**config.mk**
```make
export PLATFORM = ihp-sg13g2
export DESIGN_NAME = gb_cpu_irq_ctrl_flat
export DESIGN_NICKNAME = d
export VERILOG_FILES = /design/src/rtl/gb_cpu_irq_ctrl_pkg.sv /design/src/rtl/gb_cpu_irq_ctrl_if.sv /design/src/rtl/gb_cpu_irq_prio_enc.sv /design/src/rtl/gb_cpu_irq_ctrl.sv /design/src/flat_wrapper.sv
export SDC_FILE = /design/constraint.sdc
export NUM_CORES = 1
export LEC_CHECK = 0
export BUFFER_PORTS_ARGS = -buffer_cell sg13g2_buf_2
export CORE_UTILIZATION = 40
export DETAILED_ROUTE_END_ITERATION = 8
export GPL_TIMING_DRIVEN = 0
export PLACE_DENSITY = 0.68
export SETUP_SLACK_MARGIN = 0.15
export SLEW_MARGIN = 40
export SYNTH_ARGS = -nofsm -noshare
export SYNTH_HDL_FRONTEND = slang
export SYNTH_SLANG_ARGS = --single-unit
```
**constraint.sdc**
```tcl
create_clock -name clk -period 0.95 [get_ports clk]
set_clock_uncertainty 0.1 [all_clocks]
set_input_delay 0.0475 -clock clk [delete_from_list [all_inputs] [get_ports clk]]
set_output_delay 0.0475 -clock clk [all_outputs]
set_load 0.01 [all_outputs]
```
**src/rtl/gb_cpu_irq_ctrl_pkg.sv**
```systemverilog
// Shared types and helpers for the CPU interrupt controller.
//   irq_state_t   : dispatch FSM states
//   irq_reg_sel_t : register select encoding for CPU writes (IF / IE)
//   DMG_NUM_IRQ   : number of interrupt sources on the original DMG
//   irq_vector()  : vector address of a source, wrapped to 16 bits
package gb_cpu_irq_ctrl_pkg;

    typedef enum logic [1:0] {IRQ_IDLE, IRQ_REQ, IRQ_ACK} irq_state_t;

    typedef enum logic {IRQ_SEL_IF, IRQ_SEL_IE} irq_reg_sel_t;

    localparam int unsigned DMG_NUM_IRQ = 5;

    function automatic logic [15:0] irq_vector(input logic [15:0] base,
                                               input int unsigned stride,
                                               input int unsigned id);
        return 16'(32'(base) + stride * id);
    endfunction

endpackage

```
**src/rtl/gb_cpu_irq_ctrl_if.sv**
```systemverilog
// Bus between the CPU core / peripherals and the interrupt controller.
//   master : CPU-side view (drives requests, strobes, ack; observes status)
//   slave  : controller-side view
interface gb_cpu_irq_ctrl_if #(
    parameter int unsigned NUM_IRQ = 5
);
    localparam int unsigned ID_W = (NUM_IRQ > 1) ? $clog2(NUM_IRQ) : 1;

    logic [NUM_IRQ-1:0] irq_i;
    logic               reg_wr_en;
    logic               reg_sel;
    logic [NUM_IRQ-1:0] reg_wdata;
    logic [NUM_IRQ-1:0] if_o;
    logic [NUM_IRQ-1:0] ie_o;
    logic               instr_done_i;
    logic               ei_i;
    logic               di_i;
    logic               reti_i;
    logic               halt_i;
    logic               ime_o;
    logic               irq_req_o;
    logic               ack_i;
    logic [15:0]        vector_o;
    logic [ID_W-1:0]    irq_id_o;
    logic               halted_o;
    logic               halt_bug_o;

    modport master (
        output irq_i, reg_wr_en, reg_sel, reg_wdata, instr_done_i,
               ei_i, di_i, reti_i, halt_i, ack_i,
        input  if_o, ie_o, ime_o, irq_req_o, vector_o, irq_id_o,
               halted_o, halt_bug_o
    );

    modport slave (
        input  irq_i, reg_wr_en, reg_sel, reg_wdata, instr_done_i,
               ei_i, di_i, reti_i, halt_i, ack_i,
        output if_o, ie_o, ime_o, irq_req_o, vector_o, irq_id_o,
               halted_o, halt_bug_o
    );

endinterface

```
**src/rtl/gb_cpu_irq_prio_enc.sv**
```systemverilog
// Combinational lowest-set-bit priority encoder.
//   req_i   : request vector, bit 0 = highest priority
//   valid_o : any request set
//   index_o : index of the lowest set bit (0 when none)
module gb_cpu_irq_prio_enc #(
    parameter int unsigned N = 5,
    parameter int unsigned W = 3
) (
    input  logic [N-1:0] req_i,
    output logic         valid_o,
    output logic [W-1:0] index_o
);

    always_comb begin
        logic found;
        found   = 1'b0;
        index_o = '0;
        for (int unsigned i = 0; i < N; i++) begin
            if (req_i[i] && !found) begin
                found   = 1'b1;
                index_o = W'(i);
            end
        end
        valid_o = found;
    end

endmodule

```
**src/rtl/gb_cpu_irq_ctrl.sv**
```systemverilog
// Interrupt controller between peripherals and the CPU core.
// Owns IF/IE, latches peripheral requests (edge or level per source),
// manages IME with a delayed EI, prioritises pending sources, runs the
// request/ack dispatch handshake and produces HALT wake / HALT-bug signals.
//   clk   : M-cycle clock
//   reset : asynchronous active-low reset
//   bus   : controller side of gb_cpu_irq_ctrl_if (requests, register
//           access, instruction strobes, dispatch handshake, status)
module gb_cpu_irq_ctrl
    import gb_cpu_irq_ctrl_pkg::*;
#(
    parameter int unsigned        NUM_IRQ       = DMG_NUM_IRQ,
    parameter logic [15:0]        VECTOR_BASE   = 16'h0040,
    parameter int unsigned        VECTOR_STRIDE = 8,
    parameter int unsigned        EI_DELAY      = 1,
    parameter logic [NUM_IRQ-1:0] EDGE_MASK     = '1
) (
    input logic              clk,
    input logic              reset,
    gb_cpu_irq_ctrl_if.slave bus
);

    localparam int unsigned ID_W = (NUM_IRQ > 1) ? $clog2(NUM_IRQ) : 1;

    logic [NUM_IRQ-1:0] if_q, if_d;
    logic [NUM_IRQ-1:0] ie_q, ie_d;
    logic [NUM_IRQ-1:0] irq_prev_q;
    logic [NUM_IRQ-1:0] pend;
    logic [NUM_IRQ-1:0] hw_set;
    logic               ime_q, ime_d;
    logic [2:0]         ei_cnt_q, ei_cnt_d;
    irq_state_t         state_q, state_d;
    logic               halted_q, halted_d;
    logic               halt_bug_q, halt_bug_d;
    logic               pend_any;
    logic [ID_W-1:0]    win_id;
    logic               ack_fire;
    logic               in_req;

    assign pend     = if_q & ie_q;
    assign in_req   = (state_q == IRQ_REQ);
    assign ack_fire = in_req && bus.ack_i;

    // Edge sources set on a 0->1 transition, level sources while high.
    assign hw_set = (EDGE_MASK & bus.irq_i & ~irq_prev_q) | (~EDGE_MASK & bus.irq_i);

    gb_cpu_irq_prio_enc #(
        .N (NUM_IRQ),
        .W (ID_W)
    ) u_prio (
        .req_i   (pend),
        .valid_o (pend_any),
        .index_o (win_id)
    );

    // IF: write < ack clear < hardware set (set always wins on a collision).
    always_comb begin
        if_d = if_q;
        if (bus.reg_wr_en && irq_reg_sel_t'(bus.reg_sel) == IRQ_SEL_IF) begin
            if_d = bus.reg_wdata;
        end
        if (ack_fire && pend_any) begin
            if_d[win_id] = 1'b0;
        end
        if_d = if_d | hw_set;
    end

    always_comb begin
        ie_d = ie_q;
        if (bus.reg_wr_en && irq_reg_sel_t'(bus.reg_sel) == IRQ_SEL_IE) begin
            ie_d = bus.reg_wdata;
        end
    end

    // IME: later statements take precedence (ack > di > reti > ei > countdown).
    always_comb begin
        ime_d    = ime_q;
        ei_cnt_d = ei_cnt_q;
        if (ei_cnt_q != 3'd0 && bus.instr_done_i) begin
            ei_cnt_d = ei_cnt_q - 3'd1;
            if (ei_cnt_q == 3'd1) begin
                ime_d = 1'b1;
            end
        end
        if (bus.ei_i) begin
            ei_cnt_d = 3'(EI_DELAY);
        end
        if (bus.reti_i) begin
            ime_d    = 1'b1;
            ei_cnt_d = 3'd0;
        end
        if (bus.di_i) begin
            ime_d    = 1'b0;
            ei_cnt_d = 3'd0;
        end
        if (ack_fire) begin
            ime_d    = 1'b0;
            ei_cnt_d = 3'd0;
        end
    end

    always_comb begin
        state_d = state_q;
        unique case (state_q)
            IRQ_IDLE: if (bus.instr_done_i && ime_q && pend_any) state_d = IRQ_REQ;
            IRQ_REQ:  if (bus.ack_i) state_d = IRQ_ACK;
            IRQ_ACK:  state_d = IRQ_IDLE;
            default:  state_d = IRQ_IDLE;
        endcase
    end

    always_comb begin
        halted_d   = halted_q;
        halt_bug_d = 1'b0;
        if (halted_q && pend_any) begin
            halted_d = 1'b0;
        end
        if (bus.halt_i) begin
            if (!pend_any) begin
                halted_d = 1'b1;
            end else if (!ime_q) begin
                halt_bug_d = 1'b1;
            end
        end
    end

    always_ff @(posedge clk or negedge reset) begin
        if (!reset) begin
            if_q       <= '0;
            ie_q       <= '0;
            irq_prev_q <= '0;
            ime_q      <= 1'b0;
            ei_cnt_q   <= 3'd0;
            state_q    <= IRQ_IDLE;
            halted_q   <= 1'b0;
            halt_bug_q <= 1'b0;
        end else begin
            if_q       <= if_d;
            ie_q       <= ie_d;
            irq_prev_q <= bus.irq_i;
            ime_q      <= ime_d;
            ei_cnt_q   <= ei_cnt_d;
            state_q    <= state_d;
            halted_q   <= halted_d;
            halt_bug_q <= halt_bug_d;
        end
    end

    // Id and vector follow the live winner so a higher-priority arrival
    // preempts before ack; a fully cancelled request presents vector 0.
    assign bus.if_o       = if_q;
    assign bus.ie_o       = ie_q;
    assign bus.ime_o      = ime_q;
    assign bus.irq_req_o  = in_req;
    assign bus.irq_id_o   = in_req ? win_id : '0;
    assign bus.vector_o   = (in_req && pend_any)
                          ? irq_vector(VECTOR_BASE, VECTOR_STRIDE, 32'(win_id))
                          : 16'h0000;
    assign bus.halted_o   = halted_q;
    assign bus.halt_bug_o = halt_bug_q;

endmodule

```
**src/flat_wrapper.sv**
```systemverilog
// flat-port wrapper written by rule: the top's interface ports become plain ports
module gb_cpu_irq_ctrl_flat import gb_cpu_irq_ctrl_pkg::*;
#(
    parameter int unsigned        NUM_IRQ       = DMG_NUM_IRQ,
    parameter logic [15:0]        VECTOR_BASE   = 16'h0040,
    parameter int unsigned        VECTOR_STRIDE = 8,
    parameter int unsigned        EI_DELAY      = 1,
    parameter logic [NUM_IRQ-1:0] EDGE_MASK     = '1
)
  (clk, reset, bus_irq_i, bus_reg_wr_en, bus_reg_sel, bus_reg_wdata, bus_instr_done_i, bus_ei_i, bus_di_i, bus_reti_i, bus_halt_i, bus_ack_i, bus_if_o, bus_ie_o, bus_ime_o, bus_irq_req_o, bus_vector_o, bus_irq_id_o, bus_halted_o, bus_halt_bug_o);
  gb_cpu_irq_ctrl_if #(.NUM_IRQ(NUM_IRQ)) bus_i ();
  input logic clk;
  input logic reset;
  input wire logic [$bits(bus_i.irq_i)-1:0] bus_irq_i;
  input wire logic [$bits(bus_i.reg_wr_en)-1:0] bus_reg_wr_en;
  input wire logic [$bits(bus_i.reg_sel)-1:0] bus_reg_sel;
  input wire logic [$bits(bus_i.reg_wdata)-1:0] bus_reg_wdata;
  input wire logic [$bits(bus_i.instr_done_i)-1:0] bus_instr_done_i;
  input wire logic [$bits(bus_i.ei_i)-1:0] bus_ei_i;
  input wire logic [$bits(bus_i.di_i)-1:0] bus_di_i;
  input wire logic [$bits(bus_i.reti_i)-1:0] bus_reti_i;
  input wire logic [$bits(bus_i.halt_i)-1:0] bus_halt_i;
  input wire logic [$bits(bus_i.ack_i)-1:0] bus_ack_i;
  output wire logic [$bits(bus_i.if_o)-1:0] bus_if_o;
  output wire logic [$bits(bus_i.ie_o)-1:0] bus_ie_o;
  output wire logic [$bits(bus_i.ime_o)-1:0] bus_ime_o;
  output wire logic [$bits(bus_i.irq_req_o)-1:0] bus_irq_req_o;
  output wire logic [$bits(bus_i.vector_o)-1:0] bus_vector_o;
  output wire logic [$bits(bus_i.irq_id_o)-1:0] bus_irq_id_o;
  output wire logic [$bits(bus_i.halted_o)-1:0] bus_halted_o;
  output wire logic [$bits(bus_i.halt_bug_o)-1:0] bus_halt_bug_o;
  assign bus_i.irq_i = bus_irq_i;
  assign bus_i.reg_wr_en = bus_reg_wr_en;
  assign bus_i.reg_sel = bus_reg_sel;
  assign bus_i.reg_wdata = bus_reg_wdata;
  assign bus_i.instr_done_i = bus_instr_done_i;
  assign bus_i.ei_i = bus_ei_i;
  assign bus_i.di_i = bus_di_i;
  assign bus_i.reti_i = bus_reti_i;
  assign bus_i.halt_i = bus_halt_i;
  assign bus_i.ack_i = bus_ack_i;
  assign bus_if_o = bus_i.if_o;
  assign bus_ie_o = bus_i.ie_o;
  assign bus_ime_o = bus_i.ime_o;
  assign bus_irq_req_o = bus_i.irq_req_o;
  assign bus_vector_o = bus_i.vector_o;
  assign bus_irq_id_o = bus_i.irq_id_o;
  assign bus_halted_o = bus_i.halted_o;
  assign bus_halt_bug_o = bus_i.halt_bug_o;
  gb_cpu_irq_ctrl #(.NUM_IRQ(NUM_IRQ), .VECTOR_BASE(VECTOR_BASE), .VECTOR_STRIDE(VECTOR_STRIDE), .EI_DELAY(EI_DELAY), .EDGE_MASK(EDGE_MASK)) u_core (.clk(clk), .reset(reset), .bus(bus_i));
endmodule
```
## Word-level counts from Yosys, hierarchy flattened

Index checks and enable logic that the tools add are counted.
Widths: inputs -> output; s select.

- Add/subtract/negate cells: 2
- Magnitude comparators: 2
- Equal/unequal tests: 4
- Multiplexer cells: 34
- Bitwise operators: 7
- Reduce and logical (&&, ||, !) cells: 25

Operators by type and width:

| cell | number |
|---|---|
| $mux 3 | 9 |
| $mux 1 | 18 |
| $mux 16 | 1 |
| $and 5x5->5 | 3 |
| $logic_and 1x1->1 | 14 |
| $mux 5 | 2 |
| $not 5->5 | 2 |
| $add 7x6->8 const A | 1 |
| $reduce_bool 4->1 | 2 |
| $or 5x5->5 | 1 |
| $reduce_bool 5->1 | 1 |
| $logic_not 1->1 | 4 |
| $lt 3x4->1 const B | 1 |
| $mux 2 | 2 |
| $pmux 2 s2 | 1 |
| $reduce_and 2->1 | 2 |
| $demux 1 s3 | 1 |
| $eq 3x1->1 const B | 1 |
| $ge 3x1->1 const B | 1 |
| $reduce_bool 3->1 | 1 |
| $sub 3x1->3 const B | 1 |
| $eq 2x1->1 const B | 1 |
| $logic_not 2->1 | 1 |
| $ne 2x1->1 const B | 1 |
| other kinds (2) | 2 |

- Register bits after elaboration: 23
- Input port bits: 20
- Output and inout bits: 33

## Logic depth before layout (Yosys ltp)

- Word-level depth: 22
- Gate-level depth with buffers: 5

## Cells and area by module

Synthesis repeated with hierarchy kept, for this count alone.

- Cell total of the unflattened synthesis: 118
- Area, all modules: 2113.8 um^2

Modules (own cells, without submodules):

| module | instances | cells each | area each (um^2) | seq. area each (um^2) |
|---|---|---|---|---|
| gb_cpu_irq_ctrl | 1 | 110 | 2033.9 | 1126.7 |
| gb_cpu_irq_prio_enc | 1 | 8 | 79.8 | 0.0 |

## Worst setup path before layout

No wires, ideal clock.

- Path kind: register to output
- Start: register u_core.ie_q[0] (netlist: u_core.bus.ie_o[0])
- End: output port bus_vector_o[5]
- Data arrival time: 789 ps
- Required time: 802 ps
- Slack: 13 ps
- Stages on the path, launching flop included: 5
- Buffers on the path: 1
- Path through: dfrbpq_1 -> a22oi_1 -> and2_1 -> and4_1 -> buf_1

- Longest elaborated chain between the ends: 16
- Elaborated cells between the ends (all ways): 21
- Classes of those cells: add/sub: 1; mux: 10; bitwise: 1; reduce/logical: 9

Ends and longest elaborated chain:

| item | RTL line | RTL |
|---|---|---|
| start, declared | gb_cpu_irq_ctrl.sv:26 | `logic [NUM_IRQ-1:0] ie_q, ie_d;` |
| start signal, assigned | gb_cpu_irq_ctrl.sv:139 | `ie_q <= ie_d;` |
| $and 5x5->5 * | gb_cpu_irq_ctrl.sv:40 | `assign pend = if_q & ie_q;` |
| $mux 1 * | gb_cpu_irq_prio_enc.sv:19 | `if (req_i[i] && !found) begin` |
| $logic_not 1->1 | gb_cpu_irq_prio_enc.sv:19 |  |
| $logic_and 1x1->1 | gb_cpu_irq_prio_enc.sv:19 |  |
| $mux 1 | gb_cpu_irq_prio_enc.sv:19 |  |
| $logic_not 1->1 | gb_cpu_irq_prio_enc.sv:19 |  |
| $logic_and 1x1->1 | gb_cpu_irq_prio_enc.sv:19 |  |
| $mux 1 | gb_cpu_irq_prio_enc.sv:19 |  |
| $logic_not 1->1 | gb_cpu_irq_prio_enc.sv:19 |  |
| $logic_and 1x1->1 | gb_cpu_irq_prio_enc.sv:19 |  |
| $mux 1 | gb_cpu_irq_prio_enc.sv:19 |  |
| $logic_not 1->1 | gb_cpu_irq_prio_enc.sv:19 |  |
| $logic_and 1x1->1 | gb_cpu_irq_prio_enc.sv:19 |  |
| $mux 3 or $mux 1 (tied branches) | gb_cpu_irq_prio_enc.sv:19 |  |
| $add 7x6->8 or $logic_and 1x1->1 (tied branches) | gb_cpu_irq_ctrl_pkg.sv:17, gb_cpu_irq_ctrl.sv:156 |  |
| $mux 16 * | gb_cpu_irq_ctrl.sv:157 | `? irq_vector(VECTOR_BASE, VECTOR_STRIDE, 32'(win_id))` |
| end, declared | flat_wrapper.sv:28 | `output wire logic [$bits(bus_i.vector_o)-1:0] bus_vector_o;` |

Mark *: on every way between the ends. The rest lies on a longest branch, timed or not.

## Worst setup path in the final report

- Start: register u_core.ie_q[1] (netlist: u_core.bus.ie_o[1])
- End: output port bus_vector_o[5]

- Longest elaborated chain between the ends: 14
- Elaborated cells between the ends (all ways): 19
- Classes of those cells: add/sub: 1; mux: 9; bitwise: 1; reduce/logical: 8

Ends and longest elaborated chain:

| item | RTL line |
|---|---|
| $and 5x5->5 * | gb_cpu_irq_ctrl.sv:40 |
| $logic_and 1x1->1 * | gb_cpu_irq_prio_enc.sv:19 |
| $mux 1 | gb_cpu_irq_prio_enc.sv:19 |
| $logic_not 1->1 | gb_cpu_irq_prio_enc.sv:19 |
| $logic_and 1x1->1 | gb_cpu_irq_prio_enc.sv:19 |
| $mux 1 | gb_cpu_irq_prio_enc.sv:19 |
| $logic_not 1->1 | gb_cpu_irq_prio_enc.sv:19 |
| $logic_and 1x1->1 | gb_cpu_irq_prio_enc.sv:19 |
| $mux 1 | gb_cpu_irq_prio_enc.sv:19 |
| $logic_not 1->1 | gb_cpu_irq_prio_enc.sv:19 |
| $logic_and 1x1->1 | gb_cpu_irq_prio_enc.sv:19 |
| $mux 3 or $mux 1 (tied branches) | gb_cpu_irq_prio_enc.sv:19 |
| $add 7x6->8 or $logic_and 1x1->1 (tied branches) | gb_cpu_irq_ctrl_pkg.sv:17, gb_cpu_irq_ctrl.sv:156 |
| $mux 16 * | gb_cpu_irq_ctrl.sv:157 |

Marks and branches as above.

==> results by group <==
Critical path
  • WS Path Type: reg -> out
  • Crit path launch type: flip-flop
  • R2R Setup Slk: -0.09 ns
  • Critical path arrival: 0.99 ns
  • Req. time, crit path: 0.80 ns
  • R2R Path End: u_core.bus.halted_o$_DFF_PN0_
  • Max FO, Critical Path: 5
  • Crit path launch: u_core.bus.ie_o[1]$_DFFE_PN0P_
  • FF-to-FF path depth: 5
  • Critical Path Sink Type: output pin
  • R2R Path Start: u_core.bus.ie_o[1]$_DFFE_PN0P_

Cells and area
  • Diode count: 0
  • Layout area overhead: 51.5%
  • Fin util: 64.2%
  • Most common cell after layout, fill and taps aside: buf_2
  • Layout cell share with drive strength beyond 1: 30.7%
  • Fin nets: 237
  • Final instance area: 3120 µm²
  • Most frequent cells in the layout: buf_2, buf_1, dfrbpq_1, dlygate4sd3_1, tielo

Routing
  • First-pass DRT Iterations: 4
  • Final WL: 4780 µm
  • Avg WL per Cell: 21.9 µm
  • Post-route DRC: 0
  • Vias per inst: 4.95
  • Final antenna-violating net count: 0
  • Routed via count: 1079
  • DRT iter0 DRCs: 36

Synth
  • Area leader, netlist: dfrbpq_1
  • Seq cells post-synth: 23
  • Compound-cell area share of the yosys netlist: 8.35%
  • Dominant cells by area after synthesis: dfrbpq_1, mux2_1, buf_1, nor2b_1, nand2_1
  • Xor/xnor cell area share of the yosys netlist: 0%
  • Avg Inst Size Synth: 16.9 µm²
  • Simple logic cell fraction of the synthesized area: 21.8%
  • Netlist Area Pre-Place: 2060 µm²
  • Largest family of logic cells by synthesized area: simple AND/OR/NAND/NOR gates
  • Top-area cell type share of the netlist area: 54.6%
  • Synth Instances: 122
  • YS warnings: 1
  • Yosys cell types: 23
  • Seq/Total Area, Yosys: 54.6%
  • Post-synthesis mux area share: 7.04%

Power
  • Max IR drop VDD: 7.49 mV
  • Clk pwr share: 18.3%
  • Flop pwr share: 60.4%
  • Comb power frac: 21.3%
  • Switching Fraction: 20.4%
  • Power per Cell Area: 766 nW/µm²
  • Lkg Pwr: 0.133 µW
  • Psw: 488 µW
  • Total power: 2390 µW
  • Internal power: 1900 µW

Die
  • Die width: 107 µm
  • Die Span Y: 107 µm
  • Tapcell count: 0
  • Starting Density: 42.4%
  • Core area: 4870 µm²
  • Num rows: 18
  • Die ar.: 11400 µm²
  • Number of top-level pins: 53

Clocking
  • H-Tree Depth: 2
  • Hold Buf Count CTS: 15
  • CTS clk-pin slew, worst paths: 0.04 ns
  • TritonCTS buffer count: 5
  • Clock Sink Count: 23
  • Clock Path Buffers: 2
  • Skew-Pair Late Insertion Delay: 0.19 ns
  • CTS tree: done
  • Root Buffer: buf_4

Global route
  • Grt peak-use layer: Metal2
  • Metal2 Usage GRT: 14.1%
  • Vias in the first global route: 1184
  • Tot GR Track Use: 5.96%
  • GRT Residual Overflow: 0
  • Antenna violations before repair: 0
  • Metal4 usage: 0%
  • Pin count of the biggest net entering global routing: 9
  • First-pass GRT wire length: 7190 µm
  • Metal3 Usage GRT: 10.2%

Timing
  • Fin worst setup slack: -0.189 ns
  • Unrepaired setup endpoints after global routing: true
  • Max-slew violation count: 0
  • Worst hold slack: -0.0387 ns
  • Final setup viols: 10
  • Fmax: 0.878 GHz
  • Max-fanout violation count: 0
  • Min Tclk post-route: 1.14 ns
  • Slew margin rel.: 90.2%
  • Final period utilization: 120%
  • Slew @ Worst Pin: 0.246 ns
  • Hold Fails Final Rpt: 1

Min path
  • Hold Path Stages: 4
  • Hold endpoint: u_core.ei_cnt_q[0]$_DFFE_PN0P_
  • Worst Hold Launch: bus_reti_i
  • Hold Crit Class: in -> reg

Placed design
  • Cell Area, Placed: 2550 µm²
  • Pre-CTS WS: -0.0614 ns
  • Routability Congestion: 0.550
  • # port buffers: 40
  • Detail Placement HPWL: 3380 µm

Outcome
  • Status: complete, but fails checks
  • Failing checks: hold timing, setup timing

Flow run
  • Max Cap Viol: 0
per-stage QoR:
stage	setup TNS, ns	cells	hold WS (ns)
after floorplan	0	133	-0.0203
after global placement	-0.0592	173	0.0447
after global routing	-1.97	218	-0.0369
after detailed placement	-0.104	177	0.0449
final	-1.12	218	-0.0387
after CTS	-1.16	212	-0.0511
what timing repair did:
action | CTS | global route
resized for setup | 8 | 10
setup buffers | 12 | 6
gates cloned | 0 | 0
setup endpoints to repair | 20 | 20
pin swaps | 4 | 0
endpoints found under the hold margin | 22 | 1
Yosys cell counts, drive strengths merged:
| master | n |
|---|---|
| o21ai | 6 |
| mux2 | 8 |
| nor2b | 9 |
| nor2 | 7 |
| a21o | 3 |
| nand4 | 3 |
| nor3 | 2 |
| dfrbpq | 23 |
| and4 | 2 |
| nand2b | 7 |
| or2 | 1 |
| a22oi | 4 |
| inv | 8 |
| tielo | 1 |
| and3 | 1 |
| buf | 16 |
| nand3b | 3 |
| and2 | 4 |
| nand2 | 9 |
| nand3 | 1 |
| a21oi | 4 |
layer usage:
layer / wire [µm] / share of wire, %
Metal2: 2540 / 53
Metal3: 2140 / 45
Metal4: 44 / 0.92
Metal5: 53 / 1.1
logic make-up (layout without fill, tap and decap cells):
group | count (synthesis) | count (layout)
mux | 8 | 8
compound gates | 17 | 17
simple gates | 49 | 49
other cells | 1 | 12
flops | 23 | 23
buf+inv | 24 | 109
registers in the layout, summed over array words and instances (netlist names):
signal                 count
u_core.bus.ie_o            5
u_core.bus.if_o            5
u_core.state_q             2
u_core.bus.ime_o           1
u_core.ei_cnt_q            3
u_core.irq_prev_q          5
u_core.bus.halt_bug_o      1
u_core.bus.halted_o        1
how the worst max path moves through the flow:
stage	to	slack (ns)
2_1_floorplan	bus_vector_o[5]	0.06
3_3_place_gp	bus_vector_o[5]	-0.04
3_5_place_dp	bus_vector_o[5]	-0.06
4_1_cts	bus_vector_o[5]	-0.19
5_1_grt	bus_vector_o[5]	-0.27
6_report	bus_vector_o[5]	-0.19
layout make-up:
cell class,count,area (µm²)
buffer,16,120
clock buffer,7,87.1
clock inverter,1,5.44
fill,244,1740
inverter,8,50.8
multi-input combinational,74,807
sequential,23,1140
tie,12,87.1
timing repair buffer,77,831
power by group through the flow:
stage,Combinational [µW],Sequential [µW],Clock [µW]
after floorplan,186,1470,0
after global placement,344,1460,0
after detailed placement,353,1470,0
after CTS,455,1440,451
after global routing,558,1450,494
final,511,1440,438
worst max-delay path, cell delays in order (launching register included):
cell,delay (ns)
dfrbpq_2,0.19
a22oi_1,0.17
and2_1,0.14
and4_1,0.15
buf_2,0.09
buf_8,0.07
Power figures use the tool's default switching activity.
